`src/rtl/vga_pkg.sv`:
```
// Shared types and default 640x480@60 timing for the VGA scan-out slice.
package vga_pkg;

  // Default raster timing, in pixels (horizontal) and lines (vertical).
  localparam int H_ACTIVE_DEF = 640;
  localparam int H_FP_DEF     = 16;
  localparam int H_SYNC_DEF   = 96;
  localparam int H_BP_DEF     = 48;
  localparam int V_ACTIVE_DEF = 480;
  localparam int V_FP_DEF     = 10;
  localparam int V_SYNC_DEF   = 2;
  localparam int V_BP_DEF     = 33;

  localparam logic [23:0] FILL_RGB_DEF = 24'hFF00FF;

  // Raster counter width; covers both 800 and 525 with margin.
  localparam int CNT_W = 11;

  typedef struct packed {
    logic [7:0] r;
    logic [7:0] g;
    logic [7:0] b;
  } rgb_t;

  typedef enum logic {
    RESYNC = 1'b0,
    RUN    = 1'b1
  } scan_state_t;

  // Increment that sticks at a ceiling instead of wrapping.
  function automatic logic [15:0] sat_inc(input logic [15:0] val, input logic [15:0] max);
    return (val >= max) ? max : val + 16'd1;
  endfunction

endpackage

```
`src/rtl/vga_timing_gen.sv`:
```
// Pixel-enable phase, raster counters and region decode for the scan-out.
module vga_timing_gen
  import vga_pkg::*;
#(
  parameter int H_ACTIVE = H_ACTIVE_DEF,
  parameter int H_FP     = H_FP_DEF,
  parameter int H_SYNC   = H_SYNC_DEF,
  parameter int H_BP     = H_BP_DEF,
  parameter int V_ACTIVE = V_ACTIVE_DEF,
  parameter int V_FP     = V_FP_DEF,
  parameter int V_SYNC   = V_SYNC_DEF,
  parameter int V_BP     = V_BP_DEF
) (
  input  logic clk_clk,
  input  logic reset_reset_n,
  output logic phase,
  output logic active,
  output logic hs_n,
  output logic vs_n,
  output logic origin
);

  localparam int H_TOTAL = H_ACTIVE + H_FP + H_SYNC + H_BP;
  localparam int V_TOTAL = V_ACTIVE + V_FP + V_SYNC + V_BP;

  localparam logic [CNT_W-1:0] H_LAST = CNT_W'(H_TOTAL - 1);
  localparam logic [CNT_W-1:0] H_ACT  = CNT_W'(H_ACTIVE);
  localparam logic [CNT_W-1:0] H_SS   = CNT_W'(H_ACTIVE + H_FP);
  localparam logic [CNT_W-1:0] H_SE   = CNT_W'(H_ACTIVE + H_FP + H_SYNC);
  localparam logic [CNT_W-1:0] V_LAST = CNT_W'(V_TOTAL - 1);
  localparam logic [CNT_W-1:0] V_ACT  = CNT_W'(V_ACTIVE);
  localparam logic [CNT_W-1:0] V_SS   = CNT_W'(V_ACTIVE + V_FP);
  localparam logic [CNT_W-1:0] V_SE   = CNT_W'(V_ACTIVE + V_FP + V_SYNC);

  logic [CNT_W-1:0] h_cnt;
  logic [CNT_W-1:0] v_cnt;

  // Phase toggles every clock; counters step only on the phase==1 advance cycle.
  always_ff @(posedge clk_clk) begin
    if (!reset_reset_n) begin
      phase <= 1'b0;
      h_cnt <= '0;
      v_cnt <= '0;
    end else begin
      phase <= ~phase;
      if (phase) begin
        if (h_cnt == H_LAST) begin
          h_cnt <= '0;
          v_cnt <= (v_cnt == V_LAST) ? '0 : v_cnt + 1'b1;
        end else begin
          h_cnt <= h_cnt + 1'b1;
        end
      end
    end
  end

  // Region decode of the slot currently addressed by the counters.
  always_comb begin
    active = (h_cnt < H_ACT) && (v_cnt < V_ACT);
    hs_n   = !((h_cnt >= H_SS) && (h_cnt < H_SE));
    vs_n   = !((v_cnt >= V_SS) && (v_cnt < V_SE));
    origin = (h_cnt == '0) && (v_cnt == '0);
  end

endmodule

```
`src/rtl/vga_scanout.sv`:
```
// VGA scan-out: pops one stream pixel per active slot, aligns frames on
// pix_sof, fills and counts on underflow, and registers all DAC outputs.
//
// Stream handshake: a pixel transfers on a clock where pix_valid and
// pix_ready are both high. pix_ready is combinational and is only raised on
// advance cycles where this block actually consumes the head pixel; pix_data
// and pix_sof are sampled in that same cycle.
module vga_scanout
  import vga_pkg::*;
#(
  parameter int          H_ACTIVE = H_ACTIVE_DEF,
  parameter int          H_FP     = H_FP_DEF,
  parameter int          H_SYNC   = H_SYNC_DEF,
  parameter int          H_BP     = H_BP_DEF,
  parameter int          V_ACTIVE = V_ACTIVE_DEF,
  parameter int          V_FP     = V_FP_DEF,
  parameter int          V_SYNC   = V_SYNC_DEF,
  parameter int          V_BP     = V_BP_DEF,
  parameter logic [23:0] FILL_RGB = FILL_RGB_DEF,
  parameter logic [15:0] CNT_MAX  = 16'hFFFF
) (
  input  logic        clk_clk,
  input  logic        reset_reset_n,
  input  logic [23:0] pix_data,
  input  logic        pix_sof,
  input  logic        pix_valid,
  output logic        pix_ready,
  input  logic        err_clr,
  output logic        underflow,
  output logic [15:0] underflow_cnt,
  output logic        frame_start,
  output logic [7:0]  vga_r,
  output logic [7:0]  vga_g,
  output logic [7:0]  vga_b,
  output logic        vga_hs,
  output logic        vga_vs,
  output logic        vga_blank,
  output logic        vga_sync,
  output logic        vga_vga_clk,
  output scan_state_t dbg_state
);

  logic        phase;
  logic        active;
  logic        hs_n;
  logic        vs_n;
  logic        origin;

  scan_state_t state;
  logic        pop;
  logic        uf_event;
  logic        goto_run;
  logic        goto_resync;
  rgb_t        rgb_nxt;
  rgb_t        rgb_q;
  logic        head_sof;

  vga_timing_gen #(
    .H_ACTIVE(H_ACTIVE), .H_FP(H_FP), .H_SYNC(H_SYNC), .H_BP(H_BP),
    .V_ACTIVE(V_ACTIVE), .V_FP(V_FP), .V_SYNC(V_SYNC), .V_BP(V_BP)
  ) u_timing (
    .clk_clk       (clk_clk),
    .reset_reset_n (reset_reset_n),
    .phase         (phase),
    .active        (active),
    .hs_n          (hs_n),
    .vs_n          (vs_n),
    .origin        (origin)
  );

  assign head_sof = pix_valid & pix_sof;

  // Per-slot decision: what to pop, what colour to show and where the FSM goes.
  always_comb begin
    pop         = 1'b0;
    uf_event    = 1'b0;
    goto_run    = 1'b0;
    goto_resync = 1'b0;
    rgb_nxt     = active ? rgb_t'(FILL_RGB) : rgb_t'(24'h0);
    if (phase) begin
      if (state == RESYNC) begin
        if (origin && head_sof) begin
          pop      = 1'b1;
          goto_run = 1'b1;
          rgb_nxt  = rgb_t'(pix_data);
        end else begin
          // Drain stale pixels; a sof head is held until the frame origin.
          pop = pix_valid & ~pix_sof;
        end
      end else if (active) begin
        if (origin && !head_sof) begin
          // Frame lost alignment: keep the head for the resync search.
          goto_resync = 1'b1;
        end else if (!pix_valid) begin
          uf_event = 1'b1;
        end else begin
          pop = 1'b1;
          if (pix_sof && !origin) begin
            goto_resync = 1'b1;
          end else begin
            rgb_nxt = rgb_t'(pix_data);
          end
        end
      end
    end
  end

  assign pix_ready = pop & reset_reset_n;

  // Stream FSM and registered DAC outputs, all updated on the advance cycle.
  always_ff @(posedge clk_clk) begin
    if (!reset_reset_n) begin
      state       <= RESYNC;
      rgb_q       <= '0;
      vga_hs      <= 1'b1;
      vga_vs      <= 1'b1;
      vga_blank   <= 1'b0;
      frame_start <= 1'b0;
    end else if (phase) begin
      if (goto_run) begin
        state <= RUN;
      end else if (goto_resync) begin
        state <= RESYNC;
      end
      rgb_q       <= rgb_nxt;
      vga_hs      <= hs_n;
      vga_vs      <= vs_n;
      vga_blank   <= active;
      frame_start <= origin;
    end else begin
      frame_start <= 1'b0;
    end
  end

  // Sticky underflow flag and saturating counter; clear wins over a new event.
  always_ff @(posedge clk_clk) begin
    if (!reset_reset_n) begin
      underflow     <= 1'b0;
      underflow_cnt <= '0;
    end else if (err_clr) begin
      underflow     <= 1'b0;
      underflow_cnt <= '0;
    end else if (uf_event) begin
      underflow     <= 1'b1;
      underflow_cnt <= sat_inc(underflow_cnt, CNT_MAX);
    end
  end

  assign vga_r       = rgb_q.r;
  assign vga_g       = rgb_q.g;
  assign vga_b       = rgb_q.b;
  assign vga_sync    = 1'b0;
  assign vga_vga_clk = phase;
  assign dbg_state   = state;

endmodule

```
`config.mk`:
```
export PLATFORM = asap7
export DESIGN_NAME = vga_scanout
export DESIGN_NICKNAME = d
export VERILOG_FILES = /design/src/rtl/vga_pkg.sv /design/src/rtl/vga_timing_gen.sv /design/src/rtl/vga_scanout.sv
export SDC_FILE = /design/constraint.sdc
export NUM_CORES = 1
export LEC_CHECK = 0
export BUFFER_PORTS_ARGS = -buffer_cell BUFx2_ASAP7_75t_R
export CAP_MARGIN = 20
export CELL_PAD_IN_SITES_DETAIL_PLACEMENT = 0
export CELL_PAD_IN_SITES_GLOBAL_PLACEMENT = 1
export CORE_ASPECT_RATIO = 1.2
export CORE_UTILIZATION = 40
export CORNER = WC
export CTS_BUF_LIST = BUFx16f_ASAP7_75t_R
export CTS_CLUSTER_DIAMETER = 40
export DETAILED_ROUTE_END_ITERATION = 6
export GPL_ROUTABILITY_DRIVEN = 0
export PLACE_DENSITY_LB_ADDON = 0.1
export SYNTH_ARGS = -nofsm -noshare
export SYNTH_HDL_FRONTEND = slang
export SYNTH_SLANG_ARGS = --single-unit
```
`constraint.sdc`:
```
# times in ps, capacitances in fF
create_clock -name clk_clk -period 705 [get_ports clk_clk]
set_clock_uncertainty 5 [all_clocks]
set_input_delay 105.75 -clock clk_clk [delete_from_list [all_inputs] [get_ports clk_clk]]
set_output_delay 105.75 -clock clk_clk [all_outputs]
set_load 5 [all_outputs]
```
==> Word level (Yosys, flattened, before mapping) <==
Cells that the tools add are included.
{ "word_totals": {"regBits": 69, "in_bits": 29, "out_inout_bits": 49, "elab_cells": 81} }
{ "classes": {"addsub": 3, "magnitude_cmp": 7, "eq_ne": 2, "muxes": 32, "n_bitwise": 6, "reduce_logical": 18} }
{ "ops": {"columns": ["cell", "count"], "rows": [
  ["two-way mux 24 bit", 7],
  ["adder 11 x 1 -> 11 bit, second input constant", 2],
  ["== test 11 x 10 -> 1 bit, second input constant", 2],
  ["logical NOT 11 bit", 2],
  ["less-than comparator 11 x 10 -> 1 bit, second input constant", 2],
  ["less-than comparator 11 x 9 -> 1 bit, second input constant", 2],
  ["two-way mux 1 bit", 22],
  ["two-way mux 11 bit", 2],
  ["adder 16 x 1 -> 16 bit, second input constant", 1],
  ["greater-or-equal comparator 16 bit, second input constant", 1],
  ["two-way mux 16 bit", 1],
  ["greater-or-equal comparator 11 x 10 -> 1 bit, second input constant", 1],
  ["greater-or-equal comparator 11 x 9 -> 1 bit, second input constant", 1],
  ["logical AND 1 bit", 7],
  ["AND reduction 2 bit", 3],
  ["logical NOT 1 bit", 4],
  ["bitwise AND 1 bit", 3],
  ["NOT 1 bit", 3],
  ["nonzero test 2 bit", 1],
  ["OR reduction 2 bit", 1]
]} }

==> Depth between registers and ports, before layout <==
Gate-level depths: netlist (run 1).
{ "depth": {"ltp_word": 12, "depth_mapped": 9, "ltp_nobuf": 6} }

==> Cells and area by module <==
Synthesis (run 1) repeated with hierarchy kept, for this count alone.
{ "hier_totals": {"hier_cells": 419, "area_unflattened_um2": 53.829} }
{ "modules_own_cells": {"columns": ["mod", "instances", "cells_each", "area_each_um2", "seq_area_each_um2"], "rows": [
  ["vga_scanout", 1, 284, 36.042, 13.414],
  ["vga_timing_gen", 1, 135, 17.788, 6.707]
]} }

==> Worst setup path before layout (run 1) <==
No wires, ideal clock.
{ "synth_timing": {"path_type": "register to output", "startpoint": "reg u_timing.v_cnt[4]", "endpoint": "out pix_ready", "arrival_ps": 430.0, "t_required_ps": 594.2, "path_slack_ps": 164.2, "path_stages_with_launch": 9, "path_buffers": 3, "path_cell_list": "DFFHQNx1 BUFx3 AND4x1 AND5x1 AND2x2 BUFx2 OR3x1 OA211x2 BUFx2"} }
{ "synth_via": {"elab_chain_len": 8, "elab_cells_between_ends": 12, "cone_classes": "order compare: 1; mux: 5; bitwise: 1; reduce/logical: 5"} }
{ "synth_lines": {"columns": ["element", "line_no", "rtl"], "rows": [
  ["from (decl)", "vga_timing_gen.sv:36", "logic [CNT_W-1:0] v_cnt;"],
  ["from (signal assigned)", "vga_timing_gen.sv:49", "v_cnt <= (v_cnt == V_LAST) ? '0 : v_cnt + 1'b1;"],
  ["branches (longest 5 deep; another with less-than comparator 11 x 9 -> 1 bit)", null, null],
  ["two-way mux 1 bit (*)", "vga_scanout.sv:81", "if (state == RESYNC) begin"],
  ["two-way mux 1 bit (*)", "vga_scanout.sv:80", "if (phase) begin"],
  ["bitwise AND 1 bit (*)", "vga_scanout.sv:108", "assign pix_ready = pop & reset_reset_n;"],
  ["to (decl)", "vga_scanout.sv:27", "output logic pix_ready,"]
]} }
Every way passes the cells marked *.

==> Final worst setup path (run 1) <==
{ "layout_timing": {"startpoint": "reg u_timing.v_cnt[0]", "endpoint": "out pix_ready"} }
Same word-level chain as after synthesis.

==> results of run 1 <==
[placed cells by master (no fill, tap or decap)]
cell and count:
AOI21x1 2, AO21x1 27, DFFHQNx1 69, OA211x2 4, AOI211x1 1, TIELOx1 1
INVx2 5, NAND3x1 1, INVx1 61, NOR3x1 1, AND4x1 9, XNOR2x2 9
OR4x1 14, BUFx2 77, NAND2x1 14, AND3x1 29, NOR2x1 8, OR2x2 6
AND2x2 10, OR3x1 22, AND5x1 6, AO32x1 9, INVx3 2, OR5x1 7
AND3x2 1, OA21x2 21, XOR2x2 6, OAI21x1 11, BUFx16f 9
[report_power, final]
part | internal (mW) | switching [mW]
clock | 0.0705 | 0.0393
sequential | 0.0959 | 0.00114
combinational | 0.00915 | 0.0135
[per-layer routing]
metal  vias up  part of all wire [%]  wire, um
M1        1400                     -         -
M2        1788                    39       359
M3         130                    48       440
M4          65                   6.3        58
M5           0                   6.3        58
M6           0                     0         0
M7           -                     0         0
[cell families after synthesis]
logic type / synth area share (%)
other: 0.0922
AOI/OAI and AO/OA: 16.3
xor gates and xnor gates: 5.07
buffers and inverters: 10.7
DFF: 42.4
and+or+nand+nor: 25.4
[how the worst max path moves through the flow]
stage | startpoint | endpoint | slack, ps | depth (start not counted)
floorplan | u_timing.v_cnt[4] | pix_ready | 164 | 8
global placement | u_timing.v_cnt[0] | pix_ready | 154 | 6
detailed placement | u_timing.v_cnt[0] | pix_ready | 149 | 6
CTS | u_timing.v_cnt[0] | pix_ready | 77 | 6
global route | u_timing.v_cnt[0] | pix_ready | 61 | 6
finish | u_timing.v_cnt[0] | pix_ready | 77 | 6
[state kept, by name, summed over array words and instances (netlist names)]
signal          flops
u_timing.phase      1
vga_g               8
u_timing.v_cnt     11
underflow           1
underflow_cnt      16
dbg_state           1
vga_blank           1
frame_start         1
vga_r               8
vga_vs              1
vga_b               8
u_timing.h_cnt     11
vga_hs              1
[worst max-delay path, cell delays in order, from the launching register on]
cell and delay [ps]:
DFFHQNx1 115, AND4x1 60, AND5x1 84, AND2x2 71, OR3x1 38, OA211x2 37, BUFx2 44
[through the flow]
stage / util, % / setup slack [ps]
final: 49.2 / 77.3
after global routing: 49.2 / 61.4
after CTS: 49.2 / 76.8
after detailed placement: 46.3 / 149
after global placement: 46.3 / 154
after floorplan: - / 164
[layout make-up]
cell class / count / area [sq um]
clock buffer: 9 / 2.89
multi-input combinational: 218 / 22.2
tie: 1 / 0.0437
fill: 649 / 58.3
tap: 86 / 2.51
inverter: 61 / 2.67
sequential: 69 / 20.1
clock inverter: 7 / 0.437
timing repair buffer: 77 / 5.61
==> run_results.csv, run 1 <==
group,metric,value,unit
pwr,power.ir.vdd_worst,2.08,mV
critical_path,critical_path_class,"reg2out",
drt,vias_per_cell,6.41,
clock_tree,cts.htree.levels,3,
logic_synthesis,synth.avg_cell_area,0.125,sq um
placed_design,placed_cells_incl_taps,512,
critical_path,crit-reg2reg-launch,"underflow_cnt[0]",
timing,timing_max_transition_violations_final,0,
run,maxCapViolCount,0,
logic_synthesis,share_of_flip_flops_with_an_asynchronous_set_or_reset_after_synthesis,0,%
logic_synthesis,yosys.area.top_type,"DFFHQNx1",
drt,post_drt_wl_per_cell,1.74,um
timing,aggregate_negative_setup_slack,0,ps
floorplanning,coreArea,115,sq um
drt,drcViolationCount,0,
clock_tree,cts_made_buffers,9,
clock_tree,clkLatencyLatePin,64,ps
clock_tree,cts_tree,"built",
global_routing,grtUsagem3,13.6,%
logic_synthesis,yosys.cell_types.count,28,
clock_tree,clockRootBuffer,"BUFx16f",
clock_tree,clkSlewWorstSetupHoldPaths,15,ps
clock_tree,cts.repair.resized,0,
logic_synthesis,netlist_top_cells_area,"DFFHQNx1, INVx1, AND3x1",
hold_path,worst_hold_startpoint,"pix_data[9]",
timing,timing.max_slew.rel_slack,47.0,%
placed_design,place.detailed.hpwl,679,um
timing,rsz0062_at_grt,"no",
hold_path,hold_class,"in2reg",
global_routing,m2_track_utilization_from_global_routing,14.0,%
floorplanning,floorplan.initialDensity,41.4,%
logic_synthesis,syn_nets,408,
logic_synthesis,synthDominantCellAreaShare,42.4,%
clock_tree,post_cts.repair.setup_buffers,0,
cells_and_area,fin_area,56.5,sq um
logic_synthesis,yosys_register_bits,69,
critical_path,worst-endpoint-arrival,517,ps
critical_path,timing.critical_path.from_type,"register",
global_routing,grt.total_usage,6.84,%
critical_path,path_max_fanout,14,
floorplanning,die_height,13.9,um
placed_design,place.port_buffers,76,
logic_synthesis,post_synth_instance_area,47.4,sq um
drt,drt_first_pass_iters,3,
global_routing,grt_use_m4,2.38,%
timing,fin_worst_hold_slack,68.9,ps
global_routing,first_pass_grt_wire_length,1450,um
drt,first_iter_violations,74,
timing,finalWorstPathRequiredPeriod,628,ps
critical_path,reg2reg_to,"underflow_cnt[14]",
drt,num_vias,3383,
timing,final-hold-violation-count,0,
critical_path,r2r_slack,164,ps
logic_synthesis,yosysWarnings,1,
floorplanning,die_width,11.9,um
placed_design,post_dp_cell_area,53.1,sq um
timing,max_clock_freq,1.59,GHz
drt,ant_nets,0,
critical_path,critical_path.endpoint_type,"output pin",
cells_and_area,layout-drive-gt1-share,33.9,%
cells_and_area,area.growth.synth_to_final,19.0,%
logic_synthesis,synth_cells,379,
pwr,power_density,4080,mW/mm^2
hold_path,worstHoldPathCells,2,
global_routing,largest_net_degree_at_the_start_of_global_routing,34,
drt,drt_wl_total,917,um
timing,timing_worst_slew_pin_value,170,ps
floorplanning,row_cnt,43,
pwr,finalPower,0.230,mW
clock_tree,ctsLongestPathBuffers,2,
global_routing,grt_remaining_overflow,0,
floorplanning,number_of_i_o_pins,78,
logic_synthesis,yosys.cell_count.top_type,"DFFHQNx1",
pwr,static_leakage,771,nW
clock_tree,cts_sinks,69,
critical_path,worstRegToRegCells,6,
clock_tree,cts.hold.buffers_added,0,
timing,setup_violations,0,
logic_synthesis,top_cells_by_instance_count_after_synthesis,"DFFHQNx1, INVx1, AND3x1, AO21x1",
floorplanning,die_area,166,sq um
global_routing,global_route.peak_usage_layer,"M2",
cells_and_area,diodes,0,
hold_path,holdPathEnd,"vga_g[1]",
logic_synthesis,synth_flop_cell,"DFFHQNx1",
cells_and_area,layoutNonFillerInstCount,528,
global_routing,grt_pass1_vias,3236,
critical_path,worst_ep_required_time,594,ps
logic_synthesis,seq_area_frac_synth,42.4,%
cells_and_area,layout.nets,466,
timing,final_cycle_utilization_of_the_critical_path,89.0,%
run_status,run_status,"complete, no violations",
(Power assumes the default switching activity.)
==> run 2: changes to the inputs <==
Settings changed: BUFFER_PORTS_ARGS -buffer_cell BUFx2_ASAP7_75t_R to default, DONT_BUFFER_PORTS from default to 1.
==> run 2 against run 1 <==
Net effect:
- flip-flop and latch count unchanged
- combinational power decreased by 23%
- first-iteration DRC count unchanged
- largest cell class unchanged
- worst hold slack got worse by 33 ps
- clock-buffer cell count increased by 2
- maximum frequency increased by 3.7%
- final cell count decreased by 14%
- sequential power about the same
- final area decreased by 8.6%
- power increased by 6.5%
- largest power group unchanged
- core utilization decreased by 4.3 points
==> run_results.csv, run 2 (synthesis results as in run 1) <==
group,metric,value,unit
critical_path,worst_ep_required_time,594,ps
run,maxCapViolCount,0,
clock_tree,clkLatencyLatePin,66,ps
cells_and_area,layout.nets,390,
clock_tree,cts.hold.buffers_added,0,
critical_path,path_max_fanout,14,
drt,ant_nets,0,
placed_design,place_ws,161,ps
cells_and_area,largest-register,"underflow_cnt",
clock_tree,cts.htree.levels,3,
critical_path,crit_path_max_incr_delay,116,ps
global_routing,grt_remaining_overflow,0,
cells_and_area,fin_area,51.6,sq um
floorplanning,coreArea,115,sq um
pwr,power.ir.vdd_worst,2.56,mV
floorplanning,die_height,13.9,um
global_routing,grt.total_usage,6.91,%
cells_and_area,area.growth.synth_to_final,8.73,%
critical_path,critical_path_class,"reg2out",
drt,drt_first_pass_iters,3,
drt,post_drt_wl_per_cell,2.04,um
drt,first_iter_violations,74,
timing,max_clock_freq,1.65,GHz
drt,vias_per_cell,6.84,
run_status,run_status,"complete, no violations",
drt,drt_wl_total,923,um
clock_tree,cts_sinks,69,
hold_path,hold_class,"in2reg",
clock_tree,clkSlewWorstSetupHoldPaths,16,ps
pwr,power_density,4750,mW/mm^2
global_routing,first_pass_grt_wire_length,1440,um
timing,timing_max_transition_violations_final,0,
critical_path,worst-endpoint-arrival,494,ps
placed_design,place.detailed.hpwl,668,um
floorplanning,row_cnt,43,
pwr,static_leakage,671,nW
drt,drcViolationCount,0,
cells_and_area,most-common-layout-cells,"DFFHQNx1, INVx1, AND3x1",
timing,setup_violations,0,
cells_and_area,largest_register_ffs,16,
critical_path,worstRegToRegCells,6,
timing,finalWorstPathRequiredPeriod,605,ps
clock_tree,cts_tree,"built",
floorplanning,die_width,11.9,um
timing,postLayoutSetupSlackWorst,99.8,ps
placed_design,place.port_buffers,0,
global_routing,grt_pass1_vias,2911,
cells_and_area,final_common_cell,"DFFHQNx1",
placed_design,placed_cells_incl_taps,436,
cells_and_area,layoutNonFillerInstCount,452,
clock_tree,clockRootBuffer,"BUFx16f",
floorplanning,die_area,166,sq um
cells_and_area,diodes,0,
floorplanning,floorplan.initialDensity,41.4,%
drt,num_vias,3093,
timing,final_cycle_utilization_of_the_critical_path,85.8,%
hold_path,worstHoldPathCells,1,
critical_path,timing.critical_path.from_type,"register",
timing,rsz0062_at_grt,"no",
critical_path,worstPathCellList,"AND4x1, AND5x1, AND2x2, OR3x1, OA211x2",
placed_design,post_dp_cell_area,47.6,sq um
critical_path,critPathSlowestCell,"DFFHQNx1",
clock_tree,cts_made_buffers,9,
cells_and_area,layout.filler_cells,616,
clock_tree,ctsLongestPathBuffers,2,
cells_and_area,layout-drive-gt1-share,20.2,%
critical_path,critical_path.endpoint_type,"output pin",
timing,timing.max_slew.rel_slack,57.5,%
floorplanning,number_of_i_o_pins,78,
clock_tree,post_cts.repair.setup_buffers,0,
cells_and_area,fin_util,45.0,%
timing,final-hold-violation-count,0,
clock_tree,cts.repair.resized,0,
cells_and_area,largest_registers,"underflow_cnt x16, u_timing.h_cnt x11, u_timing.v_cnt x11",
global_routing,largest_net_degree_at_the_start_of_global_routing,34,
timing,aggregate_negative_setup_slack,0,ps
timing,timing_worst_slew_pin_value,136,ps
## run 2: per-stage QoR
step / hold WS (ps) / power [mW]
finish: 35.9 / 0.245
global route: 33.5 / 0.251
CTS: 34.7 / 0.247
detailed placement: 75.5 / 0.117
global placement: 73.8 / 0.117
floorplan: 71.0 / 0.117
## run 2: power breakdown
part           total, mW  internal [mW]  switching, mW
clock              0.130         0.0864         0.0439
sequential        0.0970         0.0957        0.00111
combinational     0.0177        0.00556         0.0117
total              0.245          0.188         0.0567
## run 2: cell type report
class | count | area, sq um | share of cell area, %
tie | 1 | 0.0437 | 0.0848
clock inverter | 5 | 0.452 | 0.876
clock buffer | 11 | 3.53 | 6.84
tap | 86 | 2.51 | 4.86
multi-input combinational | 218 | 22.2 | 43.0
inverter | 61 | 2.67 | 5.17
timing repair buffer | 1 | 0.0729 | 0.141
sequential | 69 | 20.1 | 39.0
## run 2: worst max-delay path, delay by kind of cell (launching register included)
family / cells / cell delay [ps]
AO/OA/AOI/OAI: 1 / 58
flip-flops: 1 / 116
AND/OR/NAND/NOR: 4 / 252
## run 2: final timing paths
check                                  startpoint                 to  slack [ps]
worst max-delay path            u_timing.v_cnt[4]          pix_ready         100
worst min register to register             vga_vs             vga_vs          74
worst min-delay path                reset_reset_n  u_timing.h_cnt[7]          36
worst max register to register  u_timing.v_cnt[6]   underflow_cnt[3]         159
## run 2: metal layers
layer / vias up / wire, um / track usage, %
M1: 1248 / - / -
M2: 1629 / 358 / 14.7
M3: 153 / 434 / 13.2
M4: 63 / 70 / 2.58
M5: 0 / 60 / 3.49
M6: 0 / 0 / 0
M7: - / 0 / 0
==> run 3: changes to the inputs <==
Clock period 705 ps to 770 ps, I/O delays scaled along.
==> run 3 against run 2 <==
Net effect:
- die area unchanged
- final area decreased by 0.20%
- flip-flop and latch count unchanged
- clock power decreased by 11%
- highest routed layer unchanged
- wire length decreased by 1.2%
- critical path depth unchanged
- non-clock buffer count unchanged
==> run_results.csv, run 3 (synthesis results as in run 1) <==
group,metric,value,unit
timing,max_clock_freq,1.62,GHz
drt,ant_nets,0,
floorplanning,die_area,166,sq um
clock_tree,clockRootBuffer,"BUFx16f",
critical_path,crit_path_max_incr_delay,115,ps
pwr,power.ir.vdd_worst,2.56,mV
placed_design,post_dp_cell_area,47.6,sq um
cells_and_area,layout.nets,390,
timing,timing.max_slew.rel_slack,57.1,%
clock_tree,cts.htree.levels,3,
floorplanning,die_width,11.9,um
cells_and_area,layout.filler_cells,611,
clock_tree,cts_tree,"built",
cells_and_area,diodes,0,
run_status,run_status,"complete, no violations",
timing,fin_worst_hold_slack,45.6,ps
global_routing,largest_net_degree_at_the_start_of_global_routing,34,
drt,num_vias,3104,
cells_and_area,largest_registers,"underflow_cnt x16, u_timing.h_cnt x11, u_timing.v_cnt x11",
cells_and_area,fin_util,44.9,%
critical_path,critPathSlowestCell,"DFFHQNx1",
placed_design,place_ws,221,ps
clock_tree,cts.hold.buffers_added,0,
pwr,static_leakage,668,nW
cells_and_area,area.growth.synth_to_final,8.51,%
timing,aggregate_negative_setup_slack,0,ps
floorplanning,row_cnt,43,
pwr,finalPower,0.221,mW
global_routing,grt_pass1_vias,2851,
run,maxCapViolCount,0,
floorplanning,die_height,13.9,um
drt,drt_first_pass_iters,4,
hold_path,hold_class,"in2reg",
critical_path,timing.critical_path.from_type,"register",
floorplanning,coreArea,115,sq um
placed_design,place.port_buffers,0,
clock_tree,cts_sinks,69,
cells_and_area,largest_register_ffs,16,
pwr,power_density,4290,mW/mm^2
critical_path,path_max_fanout,14,
timing,setup_violations,0,
timing,postLayoutSetupSlackWorst,153,ps
clock_tree,cts_made_buffers,9,
floorplanning,floorplan.initialDensity,41.4,%
timing,final_cycle_utilization_of_the_critical_path,80.1,%
clock_tree,ctsLongestPathBuffers,2,
cells_and_area,final_common_cell,"DFFHQNx1",
critical_path,crit_buf_inv,0,
cells_and_area,largest-register,"underflow_cnt",
cells_and_area,fin_area,51.5,sq um
drt,vias_per_cell,6.87,
critical_path,cp_top_family,"simple AND/OR/NAND/NOR gates",
critical_path,critical_path.endpoint_type,"output pin",
cells_and_area,area.sequential,20.1,sq um
global_routing,grt.total_usage,6.76,%
critical_path,worstPathCellList,"AND4x1, AND5x1, AND2x2, OR3x1, OA211x2",
clock_tree,cts.repair.resized,0,
global_routing,grt_remaining_overflow,0,
drt,first_iter_violations,99,
global_routing,first_pass_grt_wire_length,1400,um
clock_tree,post_cts.repair.setup_buffers,0,
placed_design,placed_cells_incl_taps,436,
timing,timing_worst_slew_pin_value,137,ps
cells_and_area,layoutNonFillerInstCount,452,
drt,post_drt_wl_per_cell,2.02,um
critical_path,critical_path_class,"reg2out",
drt,drt_wl_total,912,um
timing,rsz0062_at_grt,"no",
cells_and_area,most-common-layout-cells,"DFFHQNx1, INVx1, AND3x1",
floorplanning,number_of_i_o_pins,78,
drt,drcViolationCount,0,
timing,final-hold-violation-count,0,
clock_tree,clkSlewWorstSetupHoldPaths,15,ps
placed_design,place.detailed.hpwl,676,um
timing,finalWorstPathRequiredPeriod,617,ps
critical_path,worst-endpoint-arrival,496,ps
timing,timing_max_transition_violations_final,0,
critical_path,worst_ep_required_time,650,ps
cells_and_area,layout-drive-gt1-share,20.2,%
clock_tree,clkLatencyLatePin,65,ps
cells_and_area,multiInputGateArea,22.2,sq um
[run 3: report_power, final]
part | internal, mW | switching, mW | total [mW] | leakage [nW]
sequential | 0.0877 | 0.00103 | 0.0889 | 181
combinational | 0.00508 | 0.0107 | 0.0162 | 404
clock | 0.0781 | 0.0377 | 0.116 | 82.7
[run 3: final timing paths]
kind	startpoint	to	slack [ps]	cells after the start
min reg2reg	vga_vs	vga_vs	75	1
min	reset_reset_n	u_timing.h_cnt[8]	46	1
max	u_timing.v_cnt[0]	pix_ready	153	5
max reg2reg	underflow_cnt[0]	underflow_cnt[14]	223	6
[run 3: worst register-to-register path, delay by kind of cell, from the launching register on]
family / cells / stage delay [ps]
simple gates: 6 / 427
flops: 1 / 111
[run 3: final cells by class]
class / count / area share, %
inverter: 61 / 5.18
multi-input combinational: 218 / 43.1
tap: 86 / 4.87
clock buffer: 11 / 6.85
sequential: 69 / 39.1
timing repair buffer: 1 / 0.142
clock inverter: 5 / 0.680
tie: 1 / 0.0850
[run 3: routing by layer]
layer / vias up / global-route usage [%] / routed length [um]
M5: 0 / 2.95 / 60
M4: 68 / 3.00 / 77
M7: - / 0 / 0
M3: 149 / 13.2 / 427
M2: 1639 / 14.1 / 345
M6: 0 / 0 / 0
M1: 1248 / - / -
